<file path="config.mk">
export PLATFORM = ihp-sg13g2
export DESIGN_NAME = ram8_clr
export DESIGN_NICKNAME = d
export VERILOG_FILES = /design/src/rtl/ram8_clr.sv
export SDC_FILE = /design/constraint.sdc
export NUM_CORES = 1
export LEC_CHECK = 0
export ABC_AREA = 1
export BUFFER_PORTS_ARGS = -buffer_cell sg13g2_buf_1
export CAP_MARGIN = 20
export CORE_MARGIN = 17
export CORE_UTILIZATION = 54
export DETAILED_ROUTE_END_ITERATION = 7
export PLACE_DENSITY = 0.75
export SYNTH_ARGS = -nofsm -noshare
export SYNTH_HDL_FRONTEND = slang
export SYNTH_SLANG_ARGS = --single-unit
</file>
<file path="constraint.sdc">
create_clock -name clk -period 1.2 [get_ports clk]
set_input_delay 0.36 -clock clk [delete_from_list [all_inputs] [get_ports clk]]
set_output_delay 0.36 -clock clk [all_outputs]
set_load 0.01 [all_outputs]
</file>
<file path="src/rtl/ram8_clr.sv">
// 8 x 16-bit register file with a combinational read and an optional clear sweep.
// The clear sweep is built only when RAM8_CLR_SWEEP_EN is defined.
module ram8_clr #(
  parameter logic [15:0] CLR_VAL = 16'h0000
) (
  input  logic        clk,
  input  logic        rst,
  input  logic [15:0] in,
  input  logic        load,
  input  logic [2:0]  address,
  input  logic        clr,
  output logic [15:0] out,
  output logic        busy
);

  logic [15:0] r_word [8];
  logic [7:0]  w_we;
  logic [7:0]  w_clr_we;
  logic        w_accept;

  assign out  = r_word[address];
  assign w_we = w_accept ? (8'b1 << address) : 8'b0;

`ifdef RAM8_CLR_SWEEP_EN

  typedef enum logic {
    IDLE  = 1'b0,
    SWEEP = 1'b1
  } state_t;

  state_t     r_state;
  state_t     w_state_nxt;
  logic [2:0] r_ptr;
  logic [2:0] w_ptr_nxt;
  logic       w_sweep_wr;

  always_ff @(posedge clk) begin
    if (rst) begin
      r_state <= IDLE;
      r_ptr   <= 3'd0;
    end else begin
      r_state <= w_state_nxt;
      r_ptr   <= w_ptr_nxt;
    end
  end

  always_comb begin
    w_state_nxt = r_state;
    w_ptr_nxt   = r_ptr;
    w_accept    = 1'b0;
    w_sweep_wr  = 1'b0;
    unique case (r_state)
      IDLE: begin
        // clr wins over load; the simultaneous load is dropped
        if (clr) begin
          w_state_nxt = SWEEP;
          w_ptr_nxt   = 3'd0;
        end else begin
          w_accept = load;
        end
      end
      SWEEP: begin
        w_sweep_wr = 1'b1;
        if (r_ptr == 3'd7) begin
          w_state_nxt = IDLE;
          w_ptr_nxt   = 3'd0;
        end else begin
          w_ptr_nxt = r_ptr + 3'd1;
        end
      end
    endcase
  end

  assign busy     = (r_state == SWEEP);
  assign w_clr_we = w_sweep_wr ? (8'b1 << r_ptr) : 8'b0;

`else

  logic w_unused_clr;

  assign w_unused_clr = clr;
  assign w_accept     = load;
  assign busy         = 1'b0;
  assign w_clr_we     = 8'b0;

`endif

  always_ff @(posedge clk) begin
    if (rst) begin
      for (int i = 0; i < 8; i++) begin
        r_word[i] <= 16'h0000;
      end
    end else begin
      for (int i = 0; i < 8; i++) begin
        if (w_clr_we[i]) begin
          r_word[i] <= CLR_VAL;
        end else if (w_we[i]) begin
          r_word[i] <= in;
        end
      end
    end
  end

endmodule

</file>
* Word level (Yosys, flattened, before mapping)
Memory sizes are Yosys's and may differ from the RTL's.
Index checks and enable logic that the tools add are counted.
** Word-level totals
- Flip-flop bits (word level) :: 0
- RAM bits :: 128
- Bits of input ports :: 23
- Output and inout bits :: 17
- Logic and storage cells :: 45
- Memories kept :: 1
** Memories
- r_word :: words 8, width 16, rd ports 1, clocked after Yosys merged registers in 0, write ports 8, line 16 : logic [15:0] r_word [8];
** Cells by class
- Shift operators :: 1
- Multiplexer cells :: 35
- Bitwise gates (word level) :: 8
** Operator list (number)
- 16-bit two-way mux :: 8
- 1-bit two-way mux :: 26
- 8-bit two-way mux :: 1
- 1-bit OR :: 8
- 1-bit by 3-bit left shift with 8-bit output (first input constant) :: 1

* Depth between registers and ports, before layout
Gate-level depths: netlist of the first run.
- Depth after elaboration :: 6
- Gate-level depth with buffers :: 9
- Gate-level depth less buffers :: 6

* Worst setup path after synthesis of the first run
OpenSTA, ideal clock, no wires.
- Path type :: input to output
- Start :: in address[0]
- End :: out out[10]
- Data arrival time :: 927 ps
- Required time :: 840 ps
- Path slack :: -87 ps
- Stages on the path :: 7
- Buffers on the path :: 2
- Cells stage by stage :: buf_8 -> nor2_2 -> buf_8 -> inv_1 -> o21ai_1 -> nor2_1 -> nor2_1
** Between the ends
- Word-level cells in the longest chain between the ends :: 1
** Ends and longest elaborated chain
- from (decl) :: line 10 : input logic [2:0] address,
- memory 8 x 16 bit
- to (decl) :: line 12 : output logic [15:0] out,
No other way between the ends.

* Worst setup path in the final report of the first run
- Start :: in address[1]
- End :: out out[13]
The elaborated chain is that of the path after synthesis.

==> results of run 1 <==
[metrics by stage]
| stage | utilization, % | cell area, sq um | power (mW) | cells |
|---|---|---|---|---|
| after floorplan | - | 13400 | 6.51 | 955 |
| after global placement | 65.0 | 14400 | 6.80 | 1071 |
| after detailed placement | 65.0 | 14400 | 6.81 | 1071 |
| after CTS | 73.9 | 16300 | 12.4 | 1135 |
| after global routing | 74.3 | 16400 | 12.8 | 1136 |
| final | 74.3 | 16400 | 12.4 | 1136 |
[report_power, final]
group	total [mW]	internal [mW]	switching, mW
clock	5.56	3.95	1.62
combinational	0.838	0.354	0.484
sequential	6.03	5.98	0.0553
total	12.4	10.3	2.16
[routing by layer]
layer | GRT usage [%] | vias up | share of wire [%]
Metal5 | 0 | - | 0.083
Metal4 | 0.872 | 4 | 6.9
Metal3 | 15.6 | 267 | 40
Metal2 | 28.2 | 2688 | 53
Metal1 | - | 3192 | -
[cells by family after synthesis]
| family | count (synthesis) |
|---|---|
| simple gates | 468 |
| buf+inv | 129 |
| flops | 128 |
| compound gates | 101 |
| other cells | 2 |
[final cells by class]
class	count	area, sq um
Inverter	79	454
Sequential cell	128	6270
Multi-Input combinational cell	569	4910
Clock buffer	49	1500
Timing Repair Buffer	182	2340
Fill cell	925	5670
Tie cell	129	936
[worst reg2reg max path, stage by stage (launching register included)]
cell      delay [ps]
dfrbpq_1         190
inv_1             50
o21ai_1          110
[worst max-delay path by stage]
stage | to | cells after the start
floorplan | out[13] | 8
global placement | out[12] | 10
detailed placement | out[12] | 10
CTS | out[15] | 10
global route | out[12] | 10
finish | out[13] | 10
[what timing repair did]
item,4_1_cts,5_1_grt
pin swaps,17,16
setup buffers,16,5
gates resized for setup,62,15
setup endpoints to repair,16,16
gates cloned,0,0
[cells in the final DEF, fill, tap and decap left out, types with 5 or more instances in the layout]
| master | count |
|---|---|
| buf_8 | 75 |
| dfrbpq_1 | 128 |
| buf_2 | 41 |
| nand2_1 | 243 |
| nand3_1 | 86 |
| nand2_2 | 62 |
| o21ai_1 | 88 |
| buf_16 | 20 |
| nor2_1 | 30 |
| buf_1 | 81 |
| nor2b_1 | 5 |
| nor2_2 | 31 |
| inv_1 | 76 |
| tiehi | 128 |
| buf_4 | 14 |
| a21oi_2 | 7 |
| a21oi_1 | 6 |
==> results by group, run 1 <==
Clocking
  – Root Buffer: buf_8
  – # H-tree levels: 5
  – CTS sink cnt: roughly 130
  – Worst skew pair latency: approximately 370 ps
  – CTS Buffer Depth: 3
  – Number of CTS-inserted buffers: 49
  – Clk slew on worst S/H paths: around 20 ps
  – CTS tree: built
  – Post-CTS Hold Buffers: 0

Worst setup path
  – Critical Path Fanout Max: 6
  – Arrival @ worst endpoint: about 1200 ps
  – Crit-path max cell delay: 120 ps
  – CP Data Required Time: 840 ps
  – FF-to-FF End: r_word[4][0]
  – CP max-delay cell: buf_2
  – CP endpoint kind: primary output
  – Buffers plus inverters on the worst setup path: 5
  – Worst Setup Path Type: in -> out
  – FF-to-FF Start: r_word[4][0]
  – Crit-path cells: buf_16, nor2_2, buf_2, buf_8, buf_16, nand2_2, o21ai_1, nor2_1, nor2_2, buf_2
  – Startpoint types: input port
  – Worst reg2reg path depth: 2
  – Worst Setup SP: address[1]
  – Reg2Reg Setup Slack: 710 ps
  – Crit path max-delay family: buffers and inverters

Synthesis
  – Synth unique cells: 24
  – Post-synthesis xor/xnor area fraction: 0%
  – Mux contribution to synthesized area: 0%
  – Post-synthesis simple-gate area fraction: between 30% and 40%
  – Synth Cell Area: 12200 sq um
  – Ys flop type: dfrbpq_1
  – Yosys Warn Count: 1
  – Complex-gate fraction of the synthesized area: 7.68%
  – FF+latch count, synth: 128
  – Count leader, synth: nand2_1
  – Synth Instances: just over 800
  – Post-synth top area share: 51.3%
  – Post-synthesis sequential area ratio: 51.3%
  – Top post-synthesis cells by area: dfrbpq_1, nand2_1, o21ai_1
  – Post-synth top cells: nand2_1, dfrbpq_1, o21ai_1
  – Cell taking the most area after synthesis: dfrbpq_1
  – Syn_area_per_cell: 14.7 sq um
  – Largest family of logic cells by synthesized area: simple AND/OR/NAND/NOR gates

Die
  – Die area: between 30000 and 40000 sq um
  – Starting Density: 55.3%
  – Rows: 39
  – Tap cells: 0
  – Num ports: 40
  – Core area: 22100 sq um
  – Die Wd: 184 um
  – Chip height: 184 um

Layout
  – Area grow syn2layout: 34.3%
  – Biggest register: r_word
  – Top flop regs: r_word x128
  – Share of post-route cells with drive strength above 1: 22.9%
  – Max FFs per register: 128
  – Ant. Diodes: 0
  – Nets: approximately 1200

Min path
  – Worst hold endpoint: r_word[0][4]
  – Min-delay src: in[4]
  – Hold Crit Depth: 3
  – Worst min path class: in -> reg

Drt
  – DR WL/cell: roughly 23 um
  – Drt pass-1 iters: 5
  – Wire length on Metal3: 10600 um
  – WL final: 26500 um
  – Via-to-Cell Ratio: 5.41
  – Via Count: 6151
  – # DRC: 0
  – Metal4 wire len: 1830 um
  – First DRT Iteration DRCs: 457
  – Post-DRT Antenna Nets: 0
  – WL Metal2: 14100 um

GRT
  – First-pass GRT wire length: 41000 um
  – Antenna violations before repair: 0
  – GR Util All Layers: a little over a tenth
  – Vias in the first global route: 6082
  – Overflow left after global routing: 0
  – Largest net degree at the start of global routing: 17

STA
  – Minimum hold slack: ~200 ps
  – Final Hold Vio Count: 0
  – Post-route setup TNS: -4290 ps
  – Slew HR: approximately 93%
  – PnR worst setup slack: -307 ps
  – Final worst path period need: around 1500 ps
  – Setup violators final: 16
  – Skew final: 0 ps
  – RSZ-0062 raised after global routing: yes
  – Post-route clock period utilization: 126%
  – Slew Viols, Final: 0
  – Peak Freq: 664 MHz
  – Slew of the pin with the lowest slew margin: 180 ps
  – Max-fanout violation count: 1

Job
  – Max Cap Viol: 0

Placement
  – Pre-CTS WS: -405 ps
  – Gpl congestion: 0.483
  – Port Buffers: 37
  – Dpl hpwl: 19600 um

Power and ir drop
  – VDD IR max: 22.2 mV
  – Cell Pwr Density: 758 nW/um^2
  – Leakage: 498 nW

Run status
  – Failing checks: max-fanout violations, negative setup slack
  – Status: finished with violations
Power figures use the tool's default switching activity.
==> run 2, diff against run 1 <==
==> constraint.sdc (replaced) <==
create_clock -name clk -period 1.2 [get_ports clk]
set_input_delay 0.18 -clock clk [delete_from_list [all_inputs] [get_ports clk]]
set_output_delay 0.18 -clock clk [all_outputs]
set_load 0.01 [all_outputs]
==> run 2 against run 1 <==
Compared with the run above: the run ends with max-fanout violations unresolved; total power fell by 0.90%; critical path depth fell by 2; combinational power fell by 11%; worst setup slack improved by 330 ps; final cell count fell by 3.2%.
==> results by group, run 2 (synthesis gave the netlist of run 1 again) <==
Run status
  – Status: finished with violations
  – Failing checks: max-fanout violations

STA
  – Final worst path period need: 1180 ps (-326 ps)
  – Post-route clock period utilization: 98.5% (-27 points)
  – Post-route setup TNS: 0 ps (+4290 ps)
  – Slew Viols, Final: 0 (unchanged)
  – Max-fanout violation count: 1 (unchanged)
  – Slew HR: 89.2% (-3.6 points)
  – Skew final: 0 ps (unchanged)
  – Peak Freq: 846 MHz (+28%)
  – Setup violators final: 0 (-16)
  – Minimum hold slack: 45.7 ps (-156 ps)
  – Final Hold Vio Count: 0 (unchanged)
  – RSZ-0062 raised after global routing: yes
  – Slew of the pin with the lowest slew margin: 271 ps (+90.8 ps)

Clocking
  – Root Buffer: buf_8
  – Clk slew on worst S/H paths: 20 ps (about the same)
  – CTS tree: built
  – Worst skew pair latency: 380 ps (about the same)
  – CTS Buffer Depth: 3 (unchanged)
  – # H-tree levels: 5 (unchanged)
  – CTS sink cnt: 128 (unchanged)
  – Number of CTS-inserted buffers: 49 (unchanged)

Power and ir drop
  – VDD IR max: 14.4 mV (-35%)
  – Cell Pwr Density: 785 nW/um^2 (+3.6%)
  – Leakage: 506 nW (+1.7%)

Drt
  – Wire length on Metal3: 10700 um (+1.1%)
  – Drt pass-1 iters: 5 (unchanged)
  – DR WL/cell: 23.4 um (+0.41%)
  – First DRT Iteration DRCs: 464 (+1.5%)
  – # DRC: 0 (unchanged)
  – Post-DRT Antenna Nets: 0 (unchanged)
  – WL Metal2: 13800 um (-1.8%)
  – Highest routed layer: Metal5
  – Via-to-Cell Ratio: 5.41 (-0.15%)
  – Via Count: 5947 (-3.3%)
  – Metal4 wire len: 1230 um (-33%)
  – WL final: 25800 um (-2.8%)

GRT
  – GR Util All Layers: 10.5% (-0.26 points)
  – Overflow left after global routing: 0 (unchanged)
  – Largest net degree at the start of global routing: 17 (unchanged)
  – Vias in the first global route: 5968 (-1.9%)
  – Antenna violations before repair: 0 (unchanged)
  – First-pass GRT wire length: 39900 um (-2.7%)

Die
  – Core area: 22100 sq um (unchanged)
  – Die area: 34000 sq um (unchanged)
  – Rows: 39 (unchanged)
  – Starting Density: 55.3% (unchanged)
  – Die Wd: 184 um (unchanged)
  – Tap cells: 0 (unchanged)
  – Chip height: 184 um (unchanged)
  – Num ports: 40 (unchanged)

Worst setup path
  – CP endpoint kind: primary output
  – Critical Path Fanout Max: 6 (unchanged)
  – CP Data Required Time: 1020 ps (+180 ps)
  – Arrival @ worst endpoint: 1000 ps (-150 ps)
  – Worst Setup Path Type: in -> out
  – Startpoint types: input port

Placement
  – Dpl hpwl: 19200 um (-2.3%)
  – Post-Place Cells: 1045 (-2.4%)
  – Port Buffers: 37 (unchanged)
  – Gpl congestion: 0.470 (-2.8%)

Job
  – Max Cap Viol: 0 (unchanged)

Layout
  – Area grow syn2layout: 28.5%
  – Commonest non-fill, non-tap cell in the layout: nand2_1
  – Commonest non-fill, non-tap cells in the layout: nand2_1, tiehi, dfrbpq_1
  – Ant. Diodes: 0 (unchanged)
  – Max FFs per register: 128 (unchanged)
  – Top flop regs: r_word x128
  – Non-Filler Instances: 1100 (-3.2%)
  – Final Core Density: 71.1% (-3.2 points)
  – Share of post-route cells with drive strength above 1: 20.5% (-2.4 points)
  – Biggest register: r_word
  – Nets: 1125 (-3.1%)

Min path
  – Worst min path class: in -> reg
-- run 2: per-stage QoR --
step	power (mW)	area (sq um)	setup slack, ps
after floorplan	6.46	13100	273
after global placement	6.75	14000	-109
after detailed placement	6.77	14000	-120
after CTS	12.3	15500	16.7
after global routing	12.7	15700	-43.7
final	12.3	15700	18.6
-- run 2: worst max-delay path: stages --
cell and delay (ps):
buf_4 90, nor2_2 100, buf_1 200, nand2_1 120
o21ai_1 60, nor2_1 60, nor2_1 70, buf_2 100
-- run 2: per-layer routing --
| layer | track usage [%] | vias up |
|---|---|---|
| Metal1 | - | 3113 |
| Metal2 | 27.3 | 2646 |
| Metal3 | 15.8 | 184 |
| Metal4 | 0.251 | 4 |
| Metal5 | 0 | - |
-- run 2: repair_timing --
action / CTS / global route
endpoints found under the hold margin: 0 / 0
hold buffers: 0 / 0
gates resized for setup: 9 / 49
setup endpoints to repair: 16 / 15
pin swaps: 1 / 41
setup buffers: 2 / 4
-- run 2: layout make-up --
| cell class | instances | area, sq um |
|---|---|---|
| Tie cell | 129 | 936 |
| Sequential cell | 128 | 6290 |
| Fill cell | 1057 | 6380 |
| Clock buffer | 49 | 1500 |
| Inverter | 79 | 455 |
| Multi-Input combinational cell | 569 | 4790 |
| Timing Repair Buffer | 146 | 1710 |
-- run 2: path summary, 6_finish.rpt --
check / to / slack, ps / startpoint / cells after the start
max: out[2] / 20 / address[0] / 8
min: r_word[5][3] / 50 / in[3] / 3
max reg2reg: r_word[7][7] / 690 / r_word[7][7] / 3
min reg2reg: r_word[2][3] / 280 / r_word[2][3] / 2
-- run 2: power breakdown --
part           switching, mW  internal, mW
clock network           1.60          3.95
logic                  0.467         0.282
registers             0.0498          5.98
==> run 3, diff against run 2 <==
--- a/config.mk
+++ b/config.mk
@@ -9,9 +9,9 @@
 export BUFFER_PORTS_ARGS = -buffer_cell sg13g2_buf_1
 export CAP_MARGIN = 20
 export CORE_MARGIN = 17
-export CORE_UTILIZATION = 54
+export CORE_UTILIZATION = 45
 export DETAILED_ROUTE_END_ITERATION = 7
-export PLACE_DENSITY = 0.75
+export PLACE_DENSITY = 0.64
 export SYNTH_ARGS = -nofsm -noshare
 export SYNTH_HDL_FRONTEND = slang
 export SYNTH_SLANG_ARGS = --single-unit
==> run 3 against run 2 <==
Compared with the run above: the flow still finishes with violations (max-fanout violations); count of clock-buffer cells in the layout stayed put; critical path depth is 3 lower; non-clock buffer count is 24 higher; clock skew stayed put; sequential share of layout area is 0.56 points lower; global-route usage is 1.5 points lower; maximum frequency is 2.2% higher; hold slack better by 16 ps; critical path type is now reg -> out.
==> results by group, run 3 (synthesis gave the netlist of run 1 again) <==
STA
  – Setup violators final: 0 (unchanged)
  – PnR worst setup slack: 44.2 ps (+25.6 ps)
  – Final worst path period need: 1160 ps (-25.6 ps)
  – Slew HR: 91.1% (+1.9 points)
  – Minimum hold slack: 61.9 ps (+16.2 ps)
  – RSZ-0062 raised after global routing: yes
  – Post-route setup TNS: 0 ps (unchanged)
  – Final Hold Vio Count: 0 (unchanged)
  – Max-fanout violation count: 1 (unchanged)
  – Slew of the pin with the lowest slew margin: 223 ps (-47.5 ps)
  – Peak Freq: 865 MHz (+2.2%)
  – Skew final: 0 ps (unchanged)
  – Slew Viols, Final: 0 (unchanged)
  – Post-route clock period utilization: 96.3% (-2.1 points)

Die
  – Rows: 43 (+10%)
  – Num ports: 40 (unchanged)
  – Die Wd: 199 um (+7.8%)
  – Die area: 39500 sq um (+16%)
  – Core area: 26700 sq um (+21%)
  – Tap cells: 0 (unchanged)
  – Chip height: 199 um (+7.8%)
  – Starting Density: 45.8% (-9.5 points)

Worst setup path
  – Crit-path cells: nand3_1, nand2_1, nor3_1, nor2_2, buf_2
  – FF-to-FF Start: r_word[3][10]
  – FF-to-FF End: r_word[3][10]
  – Reg2Reg Setup Slack: 740 ps (+50 ps)
  – Worst reg2reg path depth: 3 (unchanged)
  – Startpoint types: register
  – Crit-path max cell delay: 180 ps (-20 ps)
  – CP Data Required Time: 1020 ps (about the same)
  – Worst Setup Path Type: reg -> out
  – CP endpoint kind: primary output
  – Arrival @ worst endpoint: 980 ps (-20 ps)
  – CP max-delay cell: dfrbpq_1
  – Critical Path Fanout Max: 2 (-4)

Placement
  – Dpl hpwl: 19500 um (+1.6%)
  – Pre-CTS WS: -115 ps (+4.93 ps)
  – Placed Area: 14000 sq um (+0.51%)
  – Port Buffers: 37 (unchanged)
  – Post-Place Cells: 1061 (+1.5%)
  – Gpl congestion: 0.472 (+0.49%)

Power and ir drop
  – Clock power frac: 44.9% (about the same)
  – Share of power burned in combinational logic: 6.2% (about the same)
  – Net Sw Frac: 17.1% (-0.062 points)
  – PnR Total Power: 12.3 mW (+0.12%)
  – VDD IR max: 19.6 mV (+37%)
  – Internal Power: 10.2 mW (+0.19%)
  – Cell Pwr Density: 773 nW/um^2 (-1.5%)
  – Sw Pwr: 2.11 mW (-0.24%)
  – Seq pwr share: 48.9% (about the same)
  – Leakage: 767 nW (+51%)

Min path
  – Worst hold endpoint: r_word[2][5]
  – Min-delay src: in[5]
  – Hold Crit Depth: 3 (unchanged)
  – Worst min path class: in -> reg

Drt
  – Post-DRT Antenna Nets: 0 (unchanged)
  – DR WL/cell: 23.1 um (-1.4%)
  – Drt pass-1 iters: 4 (-1)
  – Via-to-Cell Ratio: 5.23 (-3.2%)
  – WL Metal2: 13600 um (-1.9%)
  – Metal4 wire len: 942 um (-23%)
  – First DRT Iteration DRCs: 289 (-38%)
  – # DRC: 0 (unchanged)
  – WL final: 26000 um (+0.73%)
  – Wire length on Metal3: 11400 um (+7.1%)
  – Via Count: 5882 (-1.1%)

Layout
  – Design area: 16000 sq um (+1.6%)
  – Ant. Diodes: 0 (unchanged)
  – Nets: 1149 (+2.1%)
  – Biggest register: r_word
  – Max FFs per register: 128 (unchanged)
  – Commonest non-fill, non-tap cell in the layout: nand2_1
  – Final Core Density: 59.8% (-11 points)
  – Area grow syn2layout: 30.6%
  – Commonest non-fill, non-tap cells in the layout: nand2_1, tiehi, dfrbpq_1
  – Non-Filler Instances: 1124 (+2.2%)
  – Share of post-route cells with drive strength above 1: 22.1% (+1.6 points)
  – Top flop regs: r_word x128
  – # fillers: 1482 (+40%)

Clocking
  – Clk slew on worst S/H paths: 20 ps (about the same)
  – Number of CTS-inserted buffers: 49 (unchanged)
  – # H-tree levels: 5 (unchanged)
  – Worst skew pair latency: 380 ps (about the same)
  – CTS tree: built
  – CTS sink cnt: 128 (unchanged)
  – Root Buffer: buf_8
  – CTS Buffer Depth: 3 (unchanged)

GRT
  – Antenna violations before repair: 0 (unchanged)
  – Vias in the first global route: 5948 (-0.34%)
  – First-pass GRT wire length: 39800 um (-0.34%)
  – Overflow left after global routing: 0 (unchanged)
  – GR Util All Layers: 9.01% (-1.5 points)
  – Largest net degree at the start of global routing: 17 (unchanged)

Run status
  – Failing checks: max-fanout violations
  – Status: finished with violations

Job
  – Max Cap Viol: 0 (unchanged)
==> run 3: final cells by class <==
type	instances	area (sq um)	share of cell area [%]
Tie cell	129	936	5.87
Sequential cell	128	6300	39.5
Timing Repair Buffer	170	1930	12.1
Clock buffer	49	1500	9.43
Multi-Input combinational cell	569	4830	30.3
Inverter	79	452	2.83
==> run 3: timing repair <==
item                       4_1_cts  5_1_grt
pin swaps                        6       47
setup buffers                    7        7
hold endpoints to repair         0        1
gates resized for setup         16       66
setup endpoints to repair       16       16
hold buffers                     0        1
cloned                           0        0
==> run 3: power by group through the flow <==
stage               Sequential, mW  Clock (mW)  Combinational [mW]
global route                  6.04        5.81               0.856
finish                        6.03        5.53               0.770
global placement              6.06           0               0.697
detailed placement            6.07           0               0.702
floorplan                     6.05           0               0.409
CTS                           6.02        5.57               0.730
==> run 3: layer usage <==
metal | share of wire [%] | vias to the layer above | track usage, %
Metal2 | 52 | 2607 | 21.9
Metal1 | - | 3160 | -
Metal4 | 3.6 | 0 | 0.314
Metal3 | 44 | 115 | 14.7
Metal5 | 0 | - | 0
==> run 3: worst max-delay path, delay by kind of cell (launching register included) <==
family | cells | cell delay [ps]
flip-flops | 1 | 180
buffers and inverters | 1 | 90
AND/OR/NAND/NOR | 4 | 350
==> run 3: worst max path at each step <==
stage / startpoint / cells past startpoint / endpoint / slack [ps]
after floorplan: address[0] / 7 / out[10] / 270
after CTS: address[1] / 9 / out[0] / 1
final: r_word[7][0] / 5 / out[0] / 40
after global placement: address[0] / 9 / r_word[6][6] / -100
after global routing: r_word[1][1] / 5 / out[1] / -60
after detailed placement: address[0] / 9 / r_word[6][8] / -110
